==> config.mk <==
export PLATFORM = ihp-sg13g2
export DESIGN_NAME = controlador_estados
export DESIGN_NICKNAME = d
export VERILOG_FILES = /design/src/rtl/controlador_estados.sv
export SDC_FILE = /design/constraint.sdc
export NUM_CORES = 1
export LEC_CHECK = 0
export BUFFER_PORTS_ARGS = -buffer_cell sg13g2_buf_2
export CORE_MARGIN = 24
export CORE_UTILIZATION = 35
export CTS_CLUSTER_SIZE = 7
export DETAILED_ROUTE_END_ITERATION = 16
export GPL_TIMING_DRIVEN = 0
export PLACE_DENSITY = 0.64
export RECOVER_POWER = 50
export REMOVE_ABC_BUFFERS = 1
export SYNTH_ARGS = -nofsm -noshare
export SYNTH_HDL_FRONTEND = slang
export SYNTH_SLANG_ARGS = --single-unit
==> constraint.sdc <==
create_clock -name clk -period 4.5 [get_ports clk]
set_clock_uncertainty 0.15 [all_clocks]
set_input_delay 0.45 -clock clk [delete_from_list [all_inputs] [get_ports clk]]
set_output_delay 0.45 -clock clk [all_outputs]
set_load 0.005 [all_outputs]
==> src/rtl/controlador_estados.sv <==
// Pet behaviour state machine: synchronises the user buttons, picks the pet's
// activity and drives the estado bus consumed by the attribute controller.
module controlador_estados #(
  parameter int unsigned MAX_ATRIB   = 100,
  parameter int unsigned ACT_TIMEOUT = 67108864
) (
  input  logic       clk,
  input  logic       rst_n,
  input  logic       btn_start,
  input  logic       btn_dormir,
  input  logic       btn_comer,
  input  logic       btn_aula,
  input  logic [7:0] fome,
  input  logic [7:0] felicidade,
  input  logic [7:0] sono,
  output logic [4:0] estado,
  output logic       morto
);

  typedef enum logic [4:0] {
    INTRO      = 5'b00000,
    IDLE       = 5'b00001,
    DORMINDO   = 5'b00010,
    COMENDO    = 5'b00100,
    DANDO_AULA = 5'b01000,
    MORTO      = 5'b10000
  } state_t;

  localparam logic [7:0]  MAX_V        = 8'(MAX_ATRIB);
  localparam logic [31:0] TIMEOUT_LAST = 32'(ACT_TIMEOUT - 1);

  // Button bit order: 0 start, 1 dormir, 2 comer, 3 aula
  logic [3:0] btn_raw;
  logic [3:0] sync1_q, sync2_q, prev_q;
  logic [3:0] rise;

  state_t      state_q, state_d;
  logic [31:0] cnt_q, cnt_d;
  logic        morto_q;

  logic        zero_any;
  logic        own_rise;
  logic        own_max;

  assign btn_raw  = {btn_aula, btn_comer, btn_dormir, btn_start};
  assign rise     = sync2_q & ~prev_q;
  assign zero_any = (fome == 8'd0) | (felicidade == 8'd0) | (sono == 8'd0);

  function automatic logic is_act(input state_t s);
    return (s == DORMINDO) || (s == COMENDO) || (s == DANDO_AULA);
  endfunction

  always_ff @(posedge clk or negedge rst_n) begin
    if (!rst_n) begin
      sync1_q <= '0;
      sync2_q <= '0;
      prev_q  <= '0;
      state_q <= INTRO;
      cnt_q   <= '0;
      morto_q <= 1'b0;
    end else begin
      sync1_q <= btn_raw;
      sync2_q <= sync1_q;
      prev_q  <= sync2_q;
      state_q <= state_d;
      cnt_q   <= cnt_d;
      morto_q <= (state_d == MORTO);
    end
  end

  always_comb begin
    own_rise = 1'b0;
    own_max  = 1'b0;
    case (state_q)
      DORMINDO:   begin own_rise = rise[1]; own_max = (sono == MAX_V);       end
      COMENDO:    begin own_rise = rise[2]; own_max = (fome == MAX_V);       end
      DANDO_AULA: begin own_rise = rise[3]; own_max = (felicidade == MAX_V); end
      default:    begin own_rise = 1'b0;    own_max = 1'b0;                  end
    endcase
  end

  always_comb begin
    state_d = state_q;
    case (state_q)
      INTRO: if (rise[0]) state_d = IDLE;
      MORTO: if (rise[0]) state_d = INTRO;
      IDLE: begin
        if (zero_any)     state_d = MORTO;
        else if (rise[1]) state_d = DORMINDO;
        else if (rise[2]) state_d = COMENDO;
        else if (rise[3]) state_d = DANDO_AULA;
      end
      DORMINDO, COMENDO, DANDO_AULA: begin
        // Own button is tested before the switch chain, so it never matches there
        if (zero_any)                   state_d = MORTO;
        else if (own_rise)              state_d = IDLE;
        else if (rise[1])               state_d = DORMINDO;
        else if (rise[2])               state_d = COMENDO;
        else if (rise[3])               state_d = DANDO_AULA;
        else if (own_max)               state_d = IDLE;
        else if (cnt_q == TIMEOUT_LAST) state_d = IDLE;
      end
      default: state_d = INTRO;
    endcase
  end

  // Entering (or switching) activity restarts at 0; staying counts up
  always_comb begin
    cnt_d = '0;
    if (is_act(state_d) && (state_d == state_q)) cnt_d = cnt_q + 32'd1;
  end

  assign estado = state_q;
  assign morto  = morto_q;

endmodule

### Word-level counts from Yosys, hierarchy flattened

Index checks and enable logic that the tools add are counted.

* bits in registers: 50
* input port bits: 30
* output and inout bits: 6

* $add $sub $neg: 1
* eq/ne operators: 14
* mux-type cells: 17
* bitwise logic cells: 4
* reductions and logical operators: 8

Operator list (count)
* two-way mux 5 bit: 13
* adder 32 x 1 -> 32 bit, second input constant: 1
* equality test 32 x 26 -> 1 bit, second input constant: 1
* two-way mux 32 bit: 1
* equality test 8 x 7 -> 1 bit, second input constant: 3
* zero test 8 bit: 3
* case mux 5 bit (4 select lines): 1
* equality test 5 x 2 -> 1 bit, second input constant: 2
* equality test 5 x 3 -> 1 bit, second input constant: 2
* equality test 5 x 4 -> 1 bit, second input constant: 2
* equality test 5 bit, second input constant: 2
* case mux 1 bit (3 select lines): 2
* equality test 5 x 1 -> 1 bit, second input constant: 1
* equality test 5 bit: 1
* zero test 5 bit: 1
* AND 4 bit: 1
* NOT 4 bit: 1
* OR reduction 3 bit: 1
* logical OR 1 bit: 2
* OR 1 bit: 2
* logical AND 1 bit: 1

### Depth between registers and ports, before layout

Gate-level depths: netlist of the first run.

* word-level depth: 14
* mapped depth: 10

### Least setup slack after synthesis of the first run

Ideal clock, no wire load.

* kind: flip-flop to flip-flop
* start: register cnt_q[0]
* end: register cnt_q[31]
* library setup time: 120 ps
* data arrival time: 1410 ps
* setup slack: 2820 ps
* cell stages (with the launch flop): 8
* buffers on the path: 0
* path through: dfrbpq_1 > nand4_1 > nor4_2 > nand4_1 > nor4_2 > nand4_1 > xor2_1 > nor2_2

* word-level cells in the longest chain between the ends: 14
* elaborated cells on any way between the ends: 18
* those cells by class: 1 x add/sub; 5 x eq/ne; 9 x mux; 3 x reduce/logical

RTL lines
* start, declared: line 38 `logic [31:0] cnt_q, cnt_d;`
* start signal, assigned: line 66 `cnt_q <= cnt_d;`
* equality test 32 x 26 -> 1 bit: line 101 `else if (cnt_q == TIMEOUT_LAST) state_d = IDLE;`
* two-way mux 5 bit: line 101
* two-way mux 5 bit: line 100 `else if (own_max) state_d = IDLE;`
* two-way mux 5 bit: line 99 `else if (rise[3]) state_d = DANDO_AULA;`
* two-way mux 5 bit: line 98 `else if (rise[2]) state_d = COMENDO;`
* two-way mux 5 bit: line 97 `else if (rise[1]) state_d = DORMINDO;`
* two-way mux 5 bit: line 96 `else if (own_rise) state_d = IDLE;`
* two-way mux 5 bit: line 95 `if (zero_any) state_d = MORTO;`
* case mux 5 bit (4 select lines): line 84 `case (state_q)`
* equality test 5 x 2 -> 1 bit / equality test 5 x 3 -> 1 bit (equally long branches): line 50 `return (s == DORMINDO) || (s == COMENDO) || (s == DANDO_AULA);`
* logical OR 1 bit (2 in series): line 50
* logical AND 1 bit: line 110 `if (is_act(state_d) && (state_d == state_q)) cnt_d = cnt_q + 32'd1;`
* two-way mux 32 bit (*): line 110
* net cnt_d[31]: line 38

Mark *: on every way through the listed nets, which the timed path passes. The rest lies on a longest branch.

### Final worst setup path of the first run

* start: register cnt_q[0]
* end: register cnt_q[24]

The elaborated chain is that of the path after synthesis.

==> results of run 1 <==
state kept, by name (all words and copies together) (netlist names):
name / cells
cnt_q: 32
sync2_q: 4
sync1_q: 4
estado: 4
morto: 1
prev_q: 4
worst min path at each step:
stage	startpoint	endpoint	slack [ns]	depth (start not counted)
3_5_place_dp	sync1_q[2]	sync2_q[2]	0.03	0
5_1_grt	sync1_q[0]	sync2_q[0]	0.05	0
6_report	sync1_q[1]	sync2_q[1]	0.04	0
4_1_cts	sync1_q[1]	sync2_q[1]	0.05	0
3_3_place_gp	sync1_q[2]	sync2_q[2]	0.03	0
2_1_floorplan	sync1_q[0]	sync2_q[0]	0.03	0
stage by stage:
step	hold WS, ns	instance area, µm²	total power [mW]	utilization
floorplan	0.0336	4550	0.711	-
global placement	0.0345	4870	0.754	0.369
detailed placement	0.0342	4990	0.765	0.379
CTS	0.0462	5160	0.939	0.392
global route	0.0496	5160	0.977	0.391
finish	0.0439	5160	0.931	0.391
area by class of cell:
class | count | area [µm²]
inverters | 9 | 49.0
fillers | 845 | 8020
clock buffers | 9 | 131
multi-input cells | 197 | 2100
flip-flops and latches | 49 | 2400
repair buffers | 52 | 439
clock inverters | 7 | 38.1
routing by layer:
layer	wire length (µm)	up-vias	global-route usage
Metal4	212	0	0
Metal2	3850	880	0.106
Metal3	3430	32	0.0609
Metal5	0	-	0
Metal1	-	1056	-
placed cells by master (no fill, tap or decap):
cell type	n
o21ai_1	12
nor4_1	6
a221oi_1	2
dfrbpq_1	49
or3_1	2
nor3_2	1
nor2b_1	8
inv_1	16
xnor2_1	11
a21oi_1	4
nor2_1	11
and3_1	4
or4_1	1
or2_1	2
buf_4	9
buf_2	34
nand2_1	23
and4_1	4
nor3_1	5
nand3b_1	2
xor2_1	20
nor2_2	31
a21o_1	3
nor4_2	2
a22oi_1	5
and2_1	8
buf_1	18
nand2b_1	4
nand3_1	16
nand4_1	10
cells by family after synthesis:
kind of cell | Yosys count | share of synthesized area
AO/OA/AOI/OAI | 26 | 0.0563
XOR/XNOR | 31 | 0.0950
buffers and inverters | 17 | 0.0502
AND/OR/NAND/NOR | 140 | 0.292
flip-flops | 49 | 0.507
critical path: cells and delay by family (launching register included):
kind | cells | cell delay [ns]
buffers and inverters | 3 | 0.69
DFF | 1 | 0.25
and+or+nand+nor | 7 | 1.31
power by group:
part	switching (mW)	internal (mW)
clock	0.0960	0.0783
sequential	0.00903	0.605
combinational	0.0858	0.0566
==> impl_metrics.toml, run 1 <==
[place]
dpl.cell_count = 307
hpwlAfterDp_mm = 5.82
finalWeightedCongestion = 0.542
dp_worst_setup_slack_ns = 1.95
place.port_buffers = 35

[clock_tree]
cts.repair_timing.setup_buffer_count = 0
cts_sink_cnt = 49
cts_max_level = 3
cts-hold-fix-buffers = 0
maximum_clock_path_buffer_count = 2
cts_tree = "done"
quantity_of_gates_resized_following_cts = 0
clk_latency_ns = 0.23
cts.reportedPaths.clkPinSlew_ns = 0.05
cts_made_buffers = 9
cts-root-buf = "buf_4"

[critical_path]
crit_path_max_incr_delay_ns = 0.36
rr_endpoint = "cnt_q[24]"
start_point_of_the_critical_path = "cnt_q[0]"
worstReg2RegStart = "cnt_q[0]"
cell_count_of_the_worst_reg_to_reg_path = 10
slowest_stage = "nand4_1"
worst-path-max-fanout = 8
worstSetupStartpointType = "flip-flop"
cp.arrival_ns = 2.48
worst_setup_path_endpoint = "cnt_q[24]"
cpMostUsedCell = "buf_1"
path_cells = "nand4_1, nor4_2, nand4_1, nor2_1, nand2_1, nand3_1, buf_1, buf_1, buf_1, nor2_2"
criticalPathCategory = "flip-flop to flip-flop"
setup.reg_to_reg.worst_slack_ns = 1.98
worst_path_required_time_ns = 4.46
critPathCaptureType = "flip-flop"

[sta]
final.setup.tns_ns = 0
worst_slew_pin_slew_ns = 0.343
final.min_clock_period_ns = 2.52
final_hold_viol_count = 0
timing.final.max_slew_violations = 0
finalSetupViolations = 0
timing.max_slew.rel_slack = 0.863
fmax_ghz = 0.397
rsz0062_at_grt = "false"
number_of_max_fanout_violations_in_the_final_report = 0
fin_crit_sh = 0.560
setup_slack_of_the_critical_path_after_layout_ns = 1.98

[drt]
drt-initial-drc-count = 92
vias = 1968
antenna_violating_nets_left = 0
drt-pass1-iter-count = 4
via_per_inst = 6.09
drt_wl_total_mm = 7.49
wl_per_cell_um = 23.2
drc = 0

[die]
die-area_um2 = 27000
chipWidth_um = 164
tap_cells = 0
placement_row_count = 30
design.portCount = 36
start_util = 0.360
design.core.area_um2 = 13200
die_h_um = 164

[outcome]
outcome = "completed"

[synth]
number_of_synthesized_register_bits = 49
synth_sequential_area_ratio = 0.507
synth.lib_cells_used.distinct = 30
netlist_top_cells_area = "dfrbpq_1 51%, nor2_2 7.1%, xor2_1 6.1%"
post_synth_top_area_cell = "dfrbpq_1"
synth_top_area_frac = 0.507
avgSynthCellArea_um2 = 18.0
post_synth_inst_count = 263
yosysWarnings = 1
synthTopCellsByCount = "49 x dfrbpq_1, 31 x nor2_2, 23 x nand2_1, 20 x xor2_1, 16 x nand3_1"
yosys_most_used_dff = "dfrbpq_1"
synth.most_common_cell = "dfrbpq_1"
post_synth_instance_area_um2 = 4740

[global_route]
grt_util_all_layers = 0.0404
grt_pass1_vias = 2011
grt_pass1_wl_mm = 12.3
antenna_violations_before_repair = 0
grt_remaining_overflow = 0
grt_max_degree = 9

[min_path]
worstHoldPathType = "flip-flop to flip-flop"

[final_layout]
layout.cells.non_filler = 323
area_growth_pct = 8.85
layout.nets = 348
antenna_cells_inserted = 0
share_of_final_layout_standard_cells_stronger_than_drive_strength_1 = 0.238

[flow_run]
cap_viol_max_count = 0

[pwr]
power.density_nw_per_um2 = 181
power.leakage_nw = 516
power.ir.vdd_worst_uv = 1480
(Power assumes the default switching activity.)
==> run 2: changes to the inputs <==
Settings changed: ABC_AREA from default to 1, PLACE_DENSITY 0.64 to 0.66.
Clock period 4.5 ns to 2.2 ns, I/O delays scaled along.
==> run 2 against run 1 <==
  * Critical path type unchanged
  * Cell count grew 36%
  * The flow now finishes with violations (setup timing)
  * Highest routed layer unchanged
  * Routed wire length grew 25%
  * Synthesized cell count grew 21%
  * Via count grew 21%
  * Synthesized area grew 8.9%
  * Critical endpoint is now cnt_q[3]
  * Sequential power grew 110%
==> impl_metrics.toml, run 2 <==
[synth]
yosysWarnings = 1
post_synth_top_area_cell = "dfrbpq_1"
number_of_synthesized_register_bits = 49
post_synth_instance_area_um2 = 5160
yosys_most_used_dff = "dfrbpq_1"
netlist_top_cells_area = "dfrbpq_1 47%, nor3_2 10%, xnor2_1 6.5%"
yosys.area_share.simple = 0.329
avgSynthCellArea_um2 = 16.3
synthTopCellsByCount = "49 x dfrbpq_1, 45 x inv_1, 39 x nand2_1, 33 x nor3_2, 24 x nor2_1"
synth.lib_cells_used.distinct = 28
muxShareOfSynthArea = 0
synth.most_common_cell = "dfrbpq_1"
yosys.area_share.xor_xnor = 0.0675
synth_top_area_frac = 0.465
synth_sequential_area_ratio = 0.465
post_synth_inst_count = 317
synth_comb_area_leader = "simple AND/OR/NAND/NOR gates"
share_of_the_synthesized_area_in_compound_gates_ao_oa_aoi_oai = 0.0429

[sta]
timing.max_slew.rel_slack = 0.900
final.min_clock_period_ns = 2.22
worst_slew_pin_slew_ns = 0.251
number_of_max_fanout_violations_in_the_final_report = 0
timing.final.max_slew_violations = 0
setup_slack_of_the_critical_path_after_layout_ns = -0.0196
fmax_ghz = 0.451
finalSetupViolations = 18
hold_slack_ns = 0.0475
rsz0062_at_grt = "true"
fin_crit_sh = 1.01
final_hold_viol_count = 0

[clock_tree]
cts_tree = "done"
cts_max_level = 3
cts_sink_cnt = 49
cts_made_buffers = 9
clk_latency_ns = 0.23
cts.reportedPaths.clkPinSlew_ns = 0.05
maximum_clock_path_buffer_count = 2
cts-root-buf = "buf_4"

[final_layout]
largest_reg_flops = 32
mostFrequentLayoutCell = "buf_1"
layout.nets = 464
largest-register = "cnt_q"
layout.cells.non_filler = 439
finish.utilization = 0.451
most-common-layout-cells = "56 x buf_1, 52 x inv_1, 47 x dfrbpq_1, 39 x buf_2, 37 x nor3_2"
antenna_cells_inserted = 0
fillers = 858
finish.instance_area_um2 = 6400
area_growth_pct = 24.0
share_of_final_layout_standard_cells_stronger_than_drive_strength_1 = 0.287

[critical_path]
worst_path_required_time_ns = 2.16
setup.reg_to_reg.worst_slack_ns = -0.02
rr_endpoint = "cnt_q[3]"
timing.critical_path.max_delay_family = "buffers and inverters"
critPathCaptureType = "flip-flop"
worstReg2RegStart = "cnt_q[0]"
cp.arrival_ns = 2.18
cell_count_of_the_worst_reg_to_reg_path = 26
criticalPathCategory = "flip-flop to flip-flop"
worst-path-max-fanout = 2
start_point_of_the_critical_path = "cnt_q[0]"
crit_buf_inv = 22
crit_path_max_incr_delay_ns = 0.20
worst_setup_path_endpoint = "cnt_q[3]"
slowest_stage = "dfrbpq_2"
crit_cells = 26
cpMostUsedCell = "buf_1"
worstSetupStartpointType = "flip-flop"

[drt]
drt-initial-drc-count = 141
metal2_length_mm = 5.08
drc = 0
via_per_inst = 5.40
drt_wl_total_mm = 9.33
antenna_violating_nets_left = 0
metal4_wire_length_um = 102
vias = 2372
drt-pass1-iter-count = 4
wl_per_cell_um = 21.3
wl_metal3_mm = 4.16

[pwr]
power.density_nw_per_um2 = 457
power.ir.vdd_worst_uv = 4750
power.leakage_nw = 519

[global_route]
antenna_violations_before_repair = 0
grt_util_all_layers = 0.0455
grt_max_degree = 9
grt_pass1_vias = 2444
grt_remaining_overflow = 0
grt_pass1_wl_mm = 15.0

[outcome]
violated_checks = "setup timing"
outcome = "finished with violations"

[die]
design.core.area_um2 = 14200
design.portCount = 36
chipWidth_um = 169
tap_cells = 0
die-area_um2 = 28700
placement_row_count = 31
start_util = 0.364
die_h_um = 169

[place]
finalWeightedCongestion = 0.547
detailed_place.area_um2 = 5370
place.port_buffers = 35
hpwlAfterDp_mm = 6.49
dpl.cell_count = 362

[min_path]
timing.hold.worst.start = "sync1_q[0]"
worstHoldPathType = "flip-flop to flip-flop"

[flow_run]
cap_viol_max_count = 0
-- run 2: cell types whose count changed after synthesis, moves of 11 or more --
cell	before	now
nor3_1	5	16
nor3_2	1	33
nor2_1	11	24
nor2_2	31	3
inv_1	9	45
xor2_1	20	1
xnor2_1	11	23
nand2_2	0	11
nand2_1	23	39
-- run 2: timing repair --
action / 4_1_cts / 5_1_grt
endpoints found under the setup margin: 36 / 32
setup buffers: 48 / 13
pin swaps: 31 / 17
gates resized for setup: 47 / 9
hold buffers: 4 / 0
endpoints found under the hold margin: 4 / 0
-- run 2: routing by layer --
layer   part of all wire  track usage  up-vias
Metal3              0.45       0.0737       29
Metal2              0.54        0.112     1040
Metal4             0.011            0        0
Metal5                 0            0        -
Metal1                 -            -     1303
-- run 2: final cells by class --
class	instances	area (µm²)	area share
sequential	49	2400	0.376
inverter	46	252	0.0394
multi-input combinational	214	2330	0.364
clock buffer	9	131	0.0204
timing repair buffer	114	1240	0.194
clock inverter	7	38.1	0.00595
-- run 2: cells by family (layout without fill, tap and decap cells) --
| logic type | count (synthesis) | after routing |
|---|---|---|
| AND/OR/NAND/NOR | 167 | 167 |
| AO/OA/AOI/OAI | 23 | 23 |
| buffers and inverters | 54 | 176 |
| XOR/XNOR | 24 | 24 |
| flip-flops | 49 | 49 |
-- run 2: stage by stage --
step / TNS [ns] / total power, mW / worst slack (ns)
floorplan: -33.44 / 1.70 / -1.08
global placement: -58.66 / 1.82 / -1.88
detailed placement: -19.13 / 1.97 / -0.774
CTS: -0.291 / 2.86 / -0.0256
global route: -5.56 / 3.07 / -0.205
finish: -0.103 / 2.93 / -0.0196
-- run 2: how the worst min path moves through the flow --
| stage | cells after the start | endpoint | slack (ns) |
|---|---|---|---|
| 2_1_floorplan | 0 | sync2_q[0] | 0.03 |
| 3_3_place_gp | 0 | sync2_q[1] | 0.04 |
| 3_5_place_dp | 0 | sync2_q[0] | 0.04 |
| 4_1_cts | 0 | sync2_q[2] | 0.05 |
| 5_1_grt | 0 | sync2_q[2] | 0.05 |
| 6_report | 0 | sync2_q[0] | 0.05 |
-- run 2: where the power goes --
part           switching (mW)  internal, mW
logic                   0.605         0.685
registers              0.0287          1.24
clock network           0.204         0.160
